$ cat src/rtl/max7219_rx.sv
// MAX7219 cascade receiver: decodes the SPI/LOAD stream sent to a chain of
// MAX7219 devices and mirrors each device's register file on the outputs.
module max7219_rx #(
    parameter int unsigned CHAIN = 2
) (
    input  logic                  clk,
    input  logic                  rst,
    input  logic                  sck,
    input  logic                  mosi,
    input  logic                  cs,
    output logic [64*CHAIN-1:0]   pixels,
    output logic [8*CHAIN-1:0]    decode,
    output logic [4*CHAIN-1:0]    intensity,
    output logic [3*CHAIN-1:0]    scan_limit,
    output logic [CHAIN-1:0]      shutdown_n,
    output logic [CHAIN-1:0]      test,
    output logic                  frame_done,
    output logic                  frame_err
);

    localparam int unsigned FRAME_BITS = 16 * CHAIN;
    localparam int unsigned CNT_MAX    = FRAME_BITS + 1;
    localparam int unsigned CNT_W      = $clog2(CNT_MAX + 1);

    typedef enum logic [1:0] {
        S_IDLE  = 2'd0,
        S_SHIFT = 2'd1,
        S_LATCH = 2'd2
    } state_t;

    state_t state;
    state_t state_nxt;

    logic sck_meta, sck_sync, sck_prev;
    logic mosi_meta, mosi_sync;
    logic cs_meta, cs_sync, cs_prev;

    logic sck_rise_c;
    logic cs_fall_c;
    logic cs_rise_c;

    logic clr_cnt_c;
    logic shift_en_c;
    logic latch_ok_c;
    logic latch_err_c;

    logic [FRAME_BITS-1:0] shreg;
    logic [CNT_W-1:0]      bit_cnt;

    logic [64*CHAIN-1:0] pixels_nxt;
    logic [8*CHAIN-1:0]  decode_nxt;
    logic [4*CHAIN-1:0]  intensity_nxt;
    logic [3*CHAIN-1:0]  scan_limit_nxt;
    logic [CHAIN-1:0]    shutdown_n_nxt;
    logic [CHAIN-1:0]    test_nxt;
    logic [3:0]          addr;
    logic [7:0]          data;

    // Two-flop synchronizers plus a delayed copy for edge detection; idle
    // levels (cs high, sck low) are restored by reset so no false edge appears.
    always_ff @(posedge clk) begin
        if (rst) begin
            sck_meta  <= 1'b0;
            sck_sync  <= 1'b0;
            sck_prev  <= 1'b0;
            mosi_meta <= 1'b0;
            mosi_sync <= 1'b0;
            cs_meta   <= 1'b1;
            cs_sync   <= 1'b1;
            cs_prev   <= 1'b1;
        end else begin
            sck_meta  <= sck;
            sck_sync  <= sck_meta;
            sck_prev  <= sck_sync;
            mosi_meta <= mosi;
            mosi_sync <= mosi_meta;
            cs_meta   <= cs;
            cs_sync   <= cs_meta;
            cs_prev   <= cs_sync;
        end
    end

    // Edge strobes on the synchronized domain.
    assign sck_rise_c = sck_sync & ~sck_prev;
    assign cs_fall_c  = ~cs_sync & cs_prev;
    assign cs_rise_c  = cs_sync & ~cs_prev;

    // FSM state register.
    always_ff @(posedge clk) begin
        if (rst) begin
            state <= S_IDLE;
        end else begin
            state <= state_nxt;
        end
    end

    // FSM next-state and control strobes.
    always_comb begin
        state_nxt   = state;
        clr_cnt_c   = 1'b0;
        shift_en_c  = 1'b0;
        latch_ok_c  = 1'b0;
        latch_err_c = 1'b0;
        case (state)
            S_IDLE: begin
                if (cs_fall_c) begin
                    state_nxt = S_SHIFT;
                    clr_cnt_c = 1'b1;
                end
            end
            S_SHIFT: begin
                shift_en_c = sck_rise_c;
                if (cs_rise_c) begin
                    state_nxt = S_LATCH;
                end
            end
            S_LATCH: begin
                latch_ok_c  = (bit_cnt == CNT_W'(FRAME_BITS));
                latch_err_c = (bit_cnt != '0) && (bit_cnt != CNT_W'(FRAME_BITS));
                // A new frame may already be starting while we latch.
                if (cs_fall_c) begin
                    state_nxt = S_SHIFT;
                    clr_cnt_c = 1'b1;
                end else begin
                    state_nxt = S_IDLE;
                end
            end
            default: begin
                state_nxt = S_IDLE;
            end
        endcase
    end

    // Shift register and saturating bit counter.
    always_ff @(posedge clk) begin
        if (rst) begin
            shreg   <= '0;
            bit_cnt <= '0;
        end else begin
            if (clr_cnt_c) begin
                bit_cnt <= '0;
            end else if (shift_en_c && (bit_cnt != CNT_W'(CNT_MAX))) begin
                bit_cnt <= bit_cnt + CNT_W'(1);
            end
            if (shift_en_c) begin
                shreg <= FRAME_BITS'({shreg, mosi_sync});
            end
        end
    end

    // Word decode: word k of the shift register targets device k.
    always_comb begin
        pixels_nxt     = pixels;
        decode_nxt     = decode;
        intensity_nxt  = intensity;
        scan_limit_nxt = scan_limit;
        shutdown_n_nxt = shutdown_n;
        test_nxt       = test;
        addr           = 4'h0;
        data           = 8'h00;
        if (latch_ok_c) begin
            for (int unsigned k = 0; k < CHAIN; k++) begin
                addr = shreg[k*16 + 8 +: 4];
                data = shreg[k*16 +: 8];
                case (addr)
                    4'h1, 4'h2, 4'h3, 4'h4, 4'h5, 4'h6, 4'h7, 4'h8: begin
                        pixels_nxt[k*64 + (32'(addr) - 32'd1)*32'd8 +: 8] = data;
                    end
                    4'h9: decode_nxt[k*8 +: 8]     = data;
                    4'hA: intensity_nxt[k*4 +: 4]  = data[3:0];
                    4'hB: scan_limit_nxt[k*3 +: 3] = data[2:0];
                    4'hC: shutdown_n_nxt[k]        = data[0];
                    4'hF: test_nxt[k]              = data[0];
                    default: begin
                    end
                endcase
            end
        end
    end

    // Registered outputs and one-cycle frame pulses.
    always_ff @(posedge clk) begin
        if (rst) begin
            pixels     <= '0;
            decode     <= '0;
            intensity  <= '0;
            scan_limit <= '0;
            shutdown_n <= '0;
            test       <= '0;
            frame_done <= 1'b0;
            frame_err  <= 1'b0;
        end else begin
            pixels     <= pixels_nxt;
            decode     <= decode_nxt;
            intensity  <= intensity_nxt;
            scan_limit <= scan_limit_nxt;
            shutdown_n <= shutdown_n_nxt;
            test       <= test_nxt;
            frame_done <= latch_ok_c;
            frame_err  <= latch_err_c;
        end
    end

endmodule

$ cat config.mk
export PLATFORM = asap7
export DESIGN_NAME = max7219_rx
export DESIGN_NICKNAME = d
export VERILOG_FILES = /design/src/rtl/max7219_rx.sv
export SDC_FILE = /design/constraint.sdc
export NUM_CORES = 1
export LEC_CHECK = 0
export ABC_CLOCK_PERIOD_IN_PS = 244
export BUFFER_PORTS_ARGS = -buffer_cell BUFx2_ASAP7_75t_R
export CORE_MARGIN = 1
export CORE_UTILIZATION = 40
export CORNER = BC
export DETAILED_ROUTE_END_ITERATION = 6
export PLACE_DENSITY = 0.59
export SLEW_MARGIN = 20
export SYNTH_ARGS = -nofsm -noshare
export SYNTH_HDL_FRONTEND = slang
export SYNTH_SLANG_ARGS = --single-unit
$ cat constraint.sdc
# times in ps, capacitances in fF
create_clock -name clk -period 244 [get_ports clk]
set_input_delay 48.8 -clock clk [delete_from_list [all_inputs] [get_ports clk]]
set_output_delay 48.8 -clock clk [all_outputs]
set_load 2 [all_outputs]
==> results of run 1 <==
-- kinds of logic after synthesis --
group / count (synthesis) / share of synthesized area
flops: 208 / 0.4437
compound gates: 349 / 0.3254
xor+xnor: 1 / 0.001173
simple gates: 173 / 0.1171
buf+inv: 279 / 0.1126
-- registers in the layout, indices dropped and copies added (netlist names), 2 cells and up --
name        cells
bit_cnt         6
state           2
test            2
shutdown_n      2
pixels        128
shreg          28
intensity       8
decode         16
scan_limit      6
-- cell type report --
class	count	area (sq um)	area share
clock buffers	42	6.109	0.03893
clock inverters	2	0.1458	0.0009290
inverters	199	8.704	0.05546
multi-input cells	523	60.65	0.3865
flip-flops and latches	208	60.65	0.3865
well taps	136	3.966	0.02527
repair buffers	207	16.71	0.1065
-- synthesized netlist by cell type (8+ instances only) --
master / instances
AND3x1_ASAP7_75t_R: 29
AND4x1_ASAP7_75t_R: 17
DFFHQNx1_ASAP7_75t_R: 208
OR2x2_ASAP7_75t_R: 8
BUFx6f_ASAP7_75t_R: 11
AOI211x1_ASAP7_75t_R: 144
AO21x1_ASAP7_75t_R: 161
OA211x2_ASAP7_75t_R: 31
AND2x2_ASAP7_75t_R: 26
NOR2x1_ASAP7_75t_R: 47
INVx1_ASAP7_75t_R: 199
NAND2x1_ASAP7_75t_R: 33
BUFx2_ASAP7_75t_R: 67
-- layer usage --
| layer | wire [um] | global-route usage | up-vias |
|---|---|---|---|
| M1 | - | - | 3690 |
| M6 | 0 | 0 | 0 |
| M4 | 203 | 0.01967 | 135 |
| M2 | 1144 | 0.1947 | 4944 |
| M3 | 1416 | 0.1658 | 403 |
| M5 | 125 | 0.02207 | 0 |
| M7 | 0 | 0 | - |
-- metrics by stage --
step,utilization,area [sq um]
2_1_floorplan,-,136.7
3_3_place_gp,0.4442,150.2
3_5_place_dp,0.4442,150.2
4_1_cts,0.4642,156.9
5_1_grt,0.4642,156.9
6_report,0.4642,156.9
-- worst register-to-register path: stages (launching register included) --
cell and delay, ps:
DFFHQNx1_ASAP7_75t_R 47, INVx1_ASAP7_75t_R 19, AND5x2_ASAP7_75t_R 32, BUFx24_ASAP7_75t_R 28
NAND2x1_ASAP7_75t_R 73, AO21x1_ASAP7_75t_R 20
-- layout by cell type (no fill, tap or decap) --
cell type and n:
BUFx4_ASAP7_75t_R 3, BUFx2_ASAP7_75t_R 180, AND5x1_ASAP7_75t_R 2, BUFx3_ASAP7_75t_R 23
NAND2x1_ASAP7_75t_R 33, DFFHQNx1_ASAP7_75t_R 208, OR5x1_ASAP7_75t_R 1, OR4x1_ASAP7_75t_R 3
AOI21x1_ASAP7_75t_R 1, AO21x1_ASAP7_75t_R 161, AO32x1_ASAP7_75t_R 2, OAI21x1_ASAP7_75t_R 6
NAND3x1_ASAP7_75t_R 3, AND2x2_ASAP7_75t_R 26, AND5x2_ASAP7_75t_R 1, AND4x1_ASAP7_75t_R 17
INVx3_ASAP7_75t_R 2, BUFx8_ASAP7_75t_R 22, AOI211x1_ASAP7_75t_R 144, AO31x2_ASAP7_75t_R 1
XNOR2x2_ASAP7_75t_R 1, NOR3x1_ASAP7_75t_R 1, BUFx6f_ASAP7_75t_R 7, BUFx4f_ASAP7_75t_R 9
OA211x2_ASAP7_75t_R 31, BUFx24_ASAP7_75t_R 2, INVx1_ASAP7_75t_R 199, OR3x1_ASAP7_75t_R 2
AND3x1_ASAP7_75t_R 29, OR2x2_ASAP7_75t_R 8, BUFx5_ASAP7_75t_R 1, NOR2x1_ASAP7_75t_R 47
BUFx12_ASAP7_75t_R 2, OA21x2_ASAP7_75t_R 3
-- power by group through the flow --
stage / logic [mW] / registers [mW] / clock network (mW)
5_1_grt: 0.0656 / 1.30 / 1.14
6_report: 0.0625 / 1.30 / 1.09
3_5_place_dp: 0.0607 / 1.34 / 0
2_1_floorplan: 0.0549 / 1.34 / 0
4_1_cts: 0.0631 / 1.30 / 1.10
3_3_place_gp: 0.0607 / 1.34 / 0
-- path summary, 6_finish.rpt --
check / from / to / slack [ps] / cells past startpoint
hold / removal: rst / sck_sync / 11 / 3
setup / recovery: state[1] / pixels[18] / 16 / 5
setup reg to reg: state[1] / pixels[18] / 16 / 5
hold reg to reg: mosi_meta / mosi_sync / 31 / 1
-- repair_timing --
action | in CTS | in global routing
gates resized for setup | 0 | 0
hold endpoints to repair | 5 | 0
hold buffers | 7 | 0
==> out/metrics.sh, run 1 <==
DESIGN_POWER_TOTAL_mW=2.446
CLOCK_LATENCY_AT_THE_LATER_PIN_OF_THE_WORST_SKEW_PAIR_PS=72
SWITCHING_POWER_mW=0.5208
IO_PINS=169
RSZ_0062_RAISED_AFTER_GLOBAL_ROUTING='no'
SYN-NUM-NETS=1015
DIE_HEIGHT_UM=20.49
CRITICAL_PATH.SLOWEST_CELL='NAND2x1_ASAP7_75t_R'
SYNTH_LARGEST_TYPE_AREA_FRACTION=0.4437
PWR-SHARE-CLK=0.444
FIN_WORST_SKEW_PS=4.950
MIN-DELAY-PATH-CLASS='in -> reg'
IR_WORST_VDD_mV=5.030
DR.PASS1.ITERS=4
MIN_PERIOD_PS=227.8
WORST_SLEW_MARGIN_REL=0.4994
SYNTHDISTINCTLIBCELLS=28
REGISTER_BIT_TOTAL_FROM_SYNTHESIS=208
FLOORPLAN.ROWS=68
CLOCK_SINK_COUNT=208
TOTAL_CORE_AREA_SQ_UM=338.1
POWER.SWITCHING_FRACTION=0.2130
WORST_PATH_DOMINANT_CELL_FAMILY='simple AND/OR/NAND/NOR gates'
CLK_PIN_SLEW_PS=12
CTS_POST_SETUP_BUFFERS_INSERTED=0
FINALHOLDVIOLATIONS=0
DRIVE_ABOVE_1_SHARE=0.2727
POST-SYNTH-TOP-AREA-CELL='DFFHQNx1_ASAP7_75t_R'
P_SEQ_FRAC=0.531
PIN_COUNT_OF_THE_BIGGEST_NET_ENTERING_GLOBAL_ROUTING=67
AREA_DELTA_SYNTH_FINAL_PCT=14.80
MAXIMUM_CLOCK_RATE_MHz=4390
MAPPEDNETLISTAREA_SQ_UM=136.7
DR_TOTAL_VIAS=9172
POSTSYNTHAREAPERCELL_SQ_UM=0.1353
FLOORPLAN.INITIALDENSITY=0.4043
DP_SLACK_PS=23.57
DETAIL_ROUTE.WIRELENGTH_UM=2889
DETAILED_ROUTE_DRC_ERROR_COUNT=0
GR-TOTAL-OVERFLOW=0
SYNTH_SEQ_AREA_SHARE=0.4437
FINALNONFILLERCELLS=1317
DRV_SLEW=0
WORST_EP_REQUIRED_TIME_PS=306
COUNT_OF_FINAL_SETUP_VIOLATORS=0
WORST_SETUP_PATH_END_KIND='flop'
FINALNETCOUNT=1169
FINAL_CRITICAL_PATH_SETUP_SLACK_PS=16.22
DRT_ITER0_DRC=243
FRACTION_OF_THE_CYCLE_THE_FINAL_WORST_PATH_NEEDS=0.9335
GRT_PASS1_VIAS=8691
NUM_ANTENNA_CELLS=0
NUM-FILL-CELLS=1757
POWER_LEAKAGE_nW=94.43
GR_UTIL_ALL_LAYERS=0.08262
SYNTHCELLS=1010
YOSYS_WARNINGS=1
OUTCOME='finished, final reports clean'
ASYNCSETRESETFLOPFRACSYNTH=0
WORST_EP_ARRIVAL_TIME_PS=290
WORSTSETUPPATHTYPE='reg -> reg'
DETAILED_PLACE_HPWL_UM=2021
FINALWEIGHTEDCONGESTION=0.5511
START_KIND='flop'
WIRE_PER_INST_UM=2.194
SETUP-TNS-FINAL_PS=0
CTS_MADE_BUFFERS=25
P_INT_mW=1.925
TRITONCTS='built'
SLOWEST_DELAY_PS=47
HOLD_WS_PS=11.45
DP.CELLS=1266
GATE_POWER_SHARE=0.026
CTS.ROOT.BUFFER_CELL='BUFx4_ASAP7_75t_R'
HTREEDEPTH=1
CRIT_FANOUT=62
GRT_PASS1_WL_UM=4496
VIA_PER_INST=6.964
POSTROUTEANTENNANETS=0
NUMPORTBUFFERS=168
DIEAREA_SQ_UM=419.7
CP_NUM_BUF_INV=2
MAX_CAP_VIOL_COUNT=0
MAX-CLOCK-PATH-BUFFERS=3
POST_SYNTH_MAIN_AREA_CONTRIBUTORS='DFFHQNx1_ASAP7_75t_R (44%), AOI211x1_ASAP7_75t_R (18%), AO21x1_ASAP7_75t_R (10%), INVx1_ASAP7_75t_R (6.4%), BUFx2_ASAP7_75t_R (3.6%)'
DIE_WIDTH_UM=20.49
PATH_CELLS='INVx1 > AND5x2 > BUFx24 > NAND2x1 > AO21x1'
WORST-SLEW-PIN-TRANSITION_PS=160.2
DOMINANTREGCELLSYNTH='DFFHQNx1_ASAP7_75t_R'
CELLPOWERDENSITY_mW_PER_MM2=15580
Note: power is estimated with default switching activity, not from simulation.
==> inputs of run 2 (changes only) <==
--- a/config.mk
+++ b/config.mk
@@ -7,11 +7,14 @@
 export LEC_CHECK = 0
 export ABC_CLOCK_PERIOD_IN_PS = 244
 export BUFFER_PORTS_ARGS = -buffer_cell BUFx2_ASAP7_75t_R
+export CELL_PAD_IN_SITES_DETAIL_PLACEMENT = 0
+export CELL_PAD_IN_SITES_GLOBAL_PLACEMENT = 1
+export CORE_ASPECT_RATIO = 0.75
 export CORE_MARGIN = 1
 export CORE_UTILIZATION = 40
 export CORNER = BC
 export DETAILED_ROUTE_END_ITERATION = 6
-export PLACE_DENSITY = 0.59
+export PLACE_DENSITY = 0.72
 export SLEW_MARGIN = 20
 export SYNTH_ARGS = -nofsm -noshare
 export SYNTH_HDL_FRONTEND = slang
==> out/metrics.sh, run 2 (synthesized netlist as in run 1, its figures left out) <==
FIN_WORST_SKEW_PS=6.318
LAYOUT_COMMON_CELLS='DFFHQNx1_ASAP7_75t_R (208), INVx1_ASAP7_75t_R (199), BUFx2_ASAP7_75t_R (171)'
DR.PASS1.ITERS=3
CELL_DEPTH_OF_THE_WORST_MIN_DELAY_PATH=3
MAXIMUM_CLOCK_RATE_MHz=4501
WORST_R2R_STARTPOINT='bit_cnt[1]'
DRT_ITER0_DRC=227
FINALNONFILLERCELLS=1278
GRT_PASS1_VIAS=8585
WORST_SETUP_PATH_END_KIND='flop'
RSZ_0062_RAISED_AFTER_GLOBAL_ROUTING='no'
CRITICAL_PATH.SLOWEST_CELL='DFFHQNx1_ASAP7_75t_R'
ROUTED_LENGTH_ON_M3_UM=1222
OUTCOME='finished, final reports clean'
DRIVE_ABOVE_1_SHARE=0.2595
PIN_COUNT_OF_THE_BIGGEST_NET_ENTERING_GLOBAL_ROUTING=58
WORST_EP_ARRIVAL_TIME_PS=275
CTS_MADE_BUFFERS=13
GRT_PASS1_WL_UM=4589
MAX_FLOP_REGISTER='pixels'
TOTAL_LENGTH_OF_ROUTED_M4_WIRES_UM=245
WORSTHOLDSTART='sck'
P_SEQ_FRAC=0.534
FRACTION_OF_THE_CYCLE_THE_FINAL_WORST_PATH_NEEDS=0.9105
IO_PINS=169
CLOCK_SINK_COUNT=208
TOTAL_CORE_AREA_SQ_UM=338.9
MIN_PERIOD_PS=222.2
REG2REG_SLACK_PS=22
FINAL_COMMON_CELL='DFFHQNx1_ASAP7_75t_R'
CLK_PIN_SLEW_PS=14
FLOORPLAN.ROWS=59
WL_M2_UM=1399
POSTROUTEANTENNANETS=0
FF2FF_PATH_DEPTH=5
P_INT_mW=1.885
DRV_SLEW=0
WORSTSETUPPATHTYPE='reg -> reg'
COUNT_OF_FINAL_SETUP_VIOLATORS=0
MAX_CAP_VIOL_COUNT=0
POWER.SWITCHING_FRACTION=0.2222
WORST_EP_REQUIRED_TIME_PS=297
GR_UTIL_ALL_LAYERS=0.08379
CTS.ROOT.BUFFER_CELL='BUFx8_ASAP7_75t_R'
MAX-CLOCK-PATH-BUFFERS=3
DETAILED_ROUTE_DRC_ERROR_COUNT=0
CTS_POST_SETUP_BUFFERS_INSERTED=0
DETAILED_PLACE_HPWL_UM=2074
SETUP-TNS-FINAL_PS=0
WORST_SLEW_MARGIN_REL=0.6924
MIN-DELAY-PATH-CLASS='in -> reg'
VIA_PER_INST=7.236
POWER_LEAKAGE_nW=95.01
DETAIL_ROUTE.WIRELENGTH_UM=2957
DR_TOTAL_VIAS=9248
SWITCHING_POWER_mW=0.5385
REGISTERS_WITH_THE_HIGHEST_FLIP_FLOP_COUNTS='pixels (128), shreg (28), decode (16)'
FINALHOLDVIOLATIONS=0
DP.CELLS=1253
FINALWEIGHTEDCONGESTION=0.5400
GR-TOTAL-OVERFLOW=0
SEQ_AREA_SQ_UM=60.65
WIRE_PER_INST_UM=2.314
SLOWEST_DELAY_PS=41
WORST-SLEW-PIN-TRANSITION_PS=98.43
CRIT-REG2REG-CAPTURE='pixels[85]'
DIEAREA_SQ_UM=420.5
TRITONCTS='built'
START_KIND='flop'
FLOORPLAN.INITIALDENSITY=0.4033
MULTIINPUTGATEAREA_SQ_UM=60.65
DIE_HEIGHT_UM=18.01
HTREEDEPTH=1
NUMPORTBUFFERS=168
DIE_WIDTH_UM=23.35
CELLPOWERDENSITY_mW_PER_MM2=15540
GATE_POWER_SHARE=0.025
NUM-FILL-CELLS=1681
HOLD-PATH-ENDPOINT='sck_meta'
AREA_DELTA_SYNTH_FINAL_PCT=14.11
PATH_CELLS='AND4x1 > AND5x2 > BUFx24 > AND2x2 > AO21x1'
CRIT_FANOUT=45
IR_WORST_VDD_mV=6.207
CLOCK_LATENCY_AT_THE_LATER_PIN_OF_THE_WORST_SKEW_PAIR_PS=63
FINALNETCOUNT=1158
NUM_ANTENNA_CELLS=0
PWR-SHARE-CLK=0.441
LARGEST_REGISTER_FF_COUNT=128
run 2: cell type report:
cell class / instances / share of cell area
Clock buffer: 19 / 0.03169
Clock inverter: 3 / 0.004019
Inverter: 199 / 0.05580
Multi-Input combinational cell: 523 / 0.3888
Sequential cell: 208 / 0.3888
Tap cell: 118 / 0.02206
Timing Repair Buffer: 208 / 0.1088
run 2: routing by layer:
| layer | share of wire | GRT usage |
|---|---|---|
| M2 | 0.47 | 0.2350 |
| M3 | 0.41 | 0.1414 |
| M4 | 0.083 | 0.02171 |
| M5 | 0.030 | 0.01502 |
| M6 | 0 | 0 |
| M7 | 0 | 0 |
run 2: worst max-delay path by stage:
stage | start | to | cells past startpoint | slack, ps
2_1_floorplan | bit_cnt[2] | pixels[37] | 6 | 46
5_1_grt | bit_cnt[1] | pixels[85] | 5 | 17
3_3_place_gp | bit_cnt[4] | pixels[50] | 6 | 32
3_5_place_dp | bit_cnt[4] | pixels[55] | 6 | 30
4_1_cts | bit_cnt[3] | pixels[48] | 6 | 32
6_report | bit_cnt[1] | pixels[85] | 5 | 22
run 2: through the flow:
stage | instance area [sq um] | power, mW | hold WS, ps | worst slack, ps | utilization
floorplan | 136.7 | 1.391 | 30.38 | 46.19 | -
global placement | 150.2 | 1.399 | 30.95 | 31.72 | 0.4432
detailed placement | 150.2 | 1.399 | 30.84 | 30.39 | 0.4432
CTS | 156.0 | 2.436 | 7.069 | 32.39 | 0.4603
global route | 156.0 | 2.470 | 7.641 | 17.50 | 0.4603
finish | 156.0 | 2.424 | 9.448 | 21.83 | 0.4603
run 2: timing repair:
| action | in CTS | in global routing |
|---|---|---|
| resized for setup | 0 | 0 |
| endpoints found under the hold margin | 3 | 0 |
| hold buffers | 3 | 0 |
run 2: critical path, delay by kind of cell, from the launching register on:
family	cells	cell delay, ps
buffers and inverters	1	24
and+or+nand+nor	3	102
AOI/OAI and AO/OA	1	16
DFF	1	41
run 2: power groups by stage:
stage | registers (mW) | clock network [mW] | logic (mW)
6_report | 1.29 | 1.07 | 0.0611
3_3_place_gp | 1.34 | 0 | 0.0605
4_1_cts | 1.30 | 1.08 | 0.0616
3_5_place_dp | 1.34 | 0 | 0.0606
2_1_floorplan | 1.34 | 0 | 0.0549
5_1_grt | 1.29 | 1.11 | 0.0640
==> inputs of run 3 (changes only) <==
--- a/config.mk
+++ b/config.mk
@@ -6,7 +6,7 @@
 export NUM_CORES = 1
 export LEC_CHECK = 0
 export ABC_CLOCK_PERIOD_IN_PS = 244
-export BUFFER_PORTS_ARGS = -buffer_cell BUFx2_ASAP7_75t_R
+export BUFFER_PORTS_ARGS = -buffer_cell BUFx4_ASAP7_75t_R
 export CELL_PAD_IN_SITES_DETAIL_PLACEMENT = 0
 export CELL_PAD_IN_SITES_GLOBAL_PLACEMENT = 1
 export CORE_ASPECT_RATIO = 0.75
==> constraint.sdc (replaced) <==
# times in ps, capacitances in fF
create_clock -name clk -period 244 [get_ports clk]
set_input_delay 61 -clock clk [delete_from_list [all_inputs] [get_ports clk]]
set_output_delay 61 -clock clk [all_outputs]
set_load 2 [all_outputs]
==> out/metrics.sh, run 3 (synthesized netlist as in run 1, its figures left out) <==
OUTCOME='finished, final reports clean'
DRIVE_ABOVE_1_SHARE=0.2595
POST-ROUTE-CELL-AREA_SQ_UM=160.4
FLOORPLAN.INITIALDENSITY=0.4033
MAXIMUM_CLOCK_RATE_MHz=4474
LAYOUT_COMMON_CELLS='DFFHQNx1_ASAP7_75t_R (208), INVx1_ASAP7_75t_R (199), BUFx4_ASAP7_75t_R (167)'
DIE_HEIGHT_UM=18.01
FINALWEIGHTEDCONGESTION=0.5639
MAX-CLOCK-PATH-BUFFERS=3
COUNT_OF_FINAL_SETUP_VIOLATORS=0
LARGEST_REGISTER_FF_COUNT=128
CLK_PIN_SLEW_PS=16
CELL_DEPTH_OF_THE_WORST_MIN_DELAY_PATH=2
WORSTSETUPPATHTYPE='reg -> reg'
POWER_LEAKAGE_nW=101.3
DIE_WIDTH_UM=23.35
DIEAREA_SQ_UM=420.5
CTS.ROOT.BUFFER_CELL='BUFx8_ASAP7_75t_R'
DR_TOTAL_VIAS=9308
MIN_PERIOD_PS=223.5
FLOORPLAN.ROWS=59
DP_SLACK_PS=32.16
FRACTION_OF_THE_CYCLE_THE_FINAL_WORST_PATH_NEEDS=0.9161
REGISTERS_WITH_THE_HIGHEST_FLIP_FLOP_COUNTS='pixels (128), shreg (28), decode (16)'
FINAL_CRITICAL_PATH_SETUP_SLACK_PS=20.46
POSTROUTEANTENNANETS=0
GR_UTIL_ALL_LAYERS=0.08469
DRV_SLEW=0
WORST_EP_REQUIRED_TIME_PS=294
CLOCK_SINK_COUNT=208
CRIT_FANOUT=48
GR-TOTAL-OVERFLOW=0
FF2FF_PATH_DEPTH=5
CELLPOWERDENSITY_mW_PER_MM2=15080
START_KIND='flop'
FINAL_COMMON_CELL='DFFHQNx1_ASAP7_75t_R'
WORST_SLEW_MARGIN_REL=0.6272
TOTAL_CORE_AREA_SQ_UM=338.9
WORST_SETUP_PATH_END_KIND='flop'
NUM_ANTENNA_CELLS=0
FINAL_CORE_UTIL=0.4734
CTS_POST_SETUP_BUFFERS_INSERTED=0
DRT_ITER0_DRC=300
GRT_PASS1_VIAS=8396
CTS_MADE_BUFFERS=13
FINALNETCOUNT=1161
DETAILED_PLACE_HPWL_UM=2124
PIN_COUNT_OF_THE_BIGGEST_NET_ENTERING_GLOBAL_ROUTING=49
MAX_CAP_VIOL_COUNT=0
IO_PINS=169
MIN-DELAY-PATH-CLASS='in -> reg'
CTS_RESIZED=0
GRT_PASS1_WL_UM=4611
AREA_DELTA_SYNTH_FINAL_PCT=17.36
FINALHOLDVIOLATIONS=0
SETUP-TNS-FINAL_PS=0
TRITONCTS='built'
WIRE_PER_INST_UM=2.348
MAX_FLOP_REGISTER='pixels'
DETAIL_ROUTE.WIRELENGTH_UM=3001
FIN_WORST_SKEW_PS=5.641
DR.PASS1.ITERS=4
RSZ_0062_RAISED_AFTER_GLOBAL_ROUTING='no'
PLACEDINSTANCEAREA_SQ_UM=155.2
VIA_PER_INST=7.283
WORST-SLEW-PIN-TRANSITION_PS=119.3
CLOCK_LATENCY_AT_THE_LATER_PIN_OF_THE_WORST_SKEW_PAIR_PS=61
IR_WORST_VDD_mV=5.106
HTREEDEPTH=1
NUMPORTBUFFERS=168
DETAILED_ROUTE_DRC_ERROR_COUNT=0
WORST_EP_ARRIVAL_TIME_PS=273
POSTCTSHOLDBUFS=0
## run 3: worst max-delay path, cell delays in order (launching register included)
cell                  delay (ps)
DFFHQNx1_ASAP7_75t_R          40
AND4x1_ASAP7_75t_R            31
AND5x2_ASAP7_75t_R            37
BUFx6f_ASAP7_75t_R            23
AND2x2_ASAP7_75t_R            32
AO21x1_ASAP7_75t_R            16
## run 3: path summary, 6_finish.rpt
check	startpoint	to	slack, ps
min	sck	sck_meta	15
min reg2reg	mosi_meta	mosi_sync	28
max reg2reg	bit_cnt[3]	pixels[123]	20
max	bit_cnt[3]	pixels[123]	20
## run 3: stage by stage
stage / hold WS [ps] / total power [mW] / instances
after floorplan: 30.38 / 1.391 / 1010
after global placement: 30.69 / 1.400 / 1259
after detailed placement: 30.59 / 1.401 / 1259
after CTS: 14.70 / 2.433 / 1278
after global routing: 11.06 / 2.467 / 1278
final: 15.39 / 2.419 / 1278
## run 3: cell type report
cell class | instances | area, sq um
clock buffers | 18 | 5.030
clock inverters | 1 | 0.2187
fillers | 1662 | 178.5
inverters | 199 | 8.704
multi-input cells | 523 | 60.65
flip-flops and latches | 208 | 60.65
well taps | 118 | 3.441
repair buffers | 211 | 21.74
## run 3: where the power goes
group,total [mW],switching [mW],internal (mW)
logic,0.0618,0.0444,0.0174
clock network,1.06,0.473,0.589
registers,1.29,0.00502,1.29
## run 3: layer usage
layer,routed length [um],vias to the layer above,track usage
M1,-,3661,-
M2,1417,5036,0.2405
M3,1250,509,0.1403
M4,249,102,0.02330
M5,84,0,0.01415
M6,0,0,0
M7,0,-,0
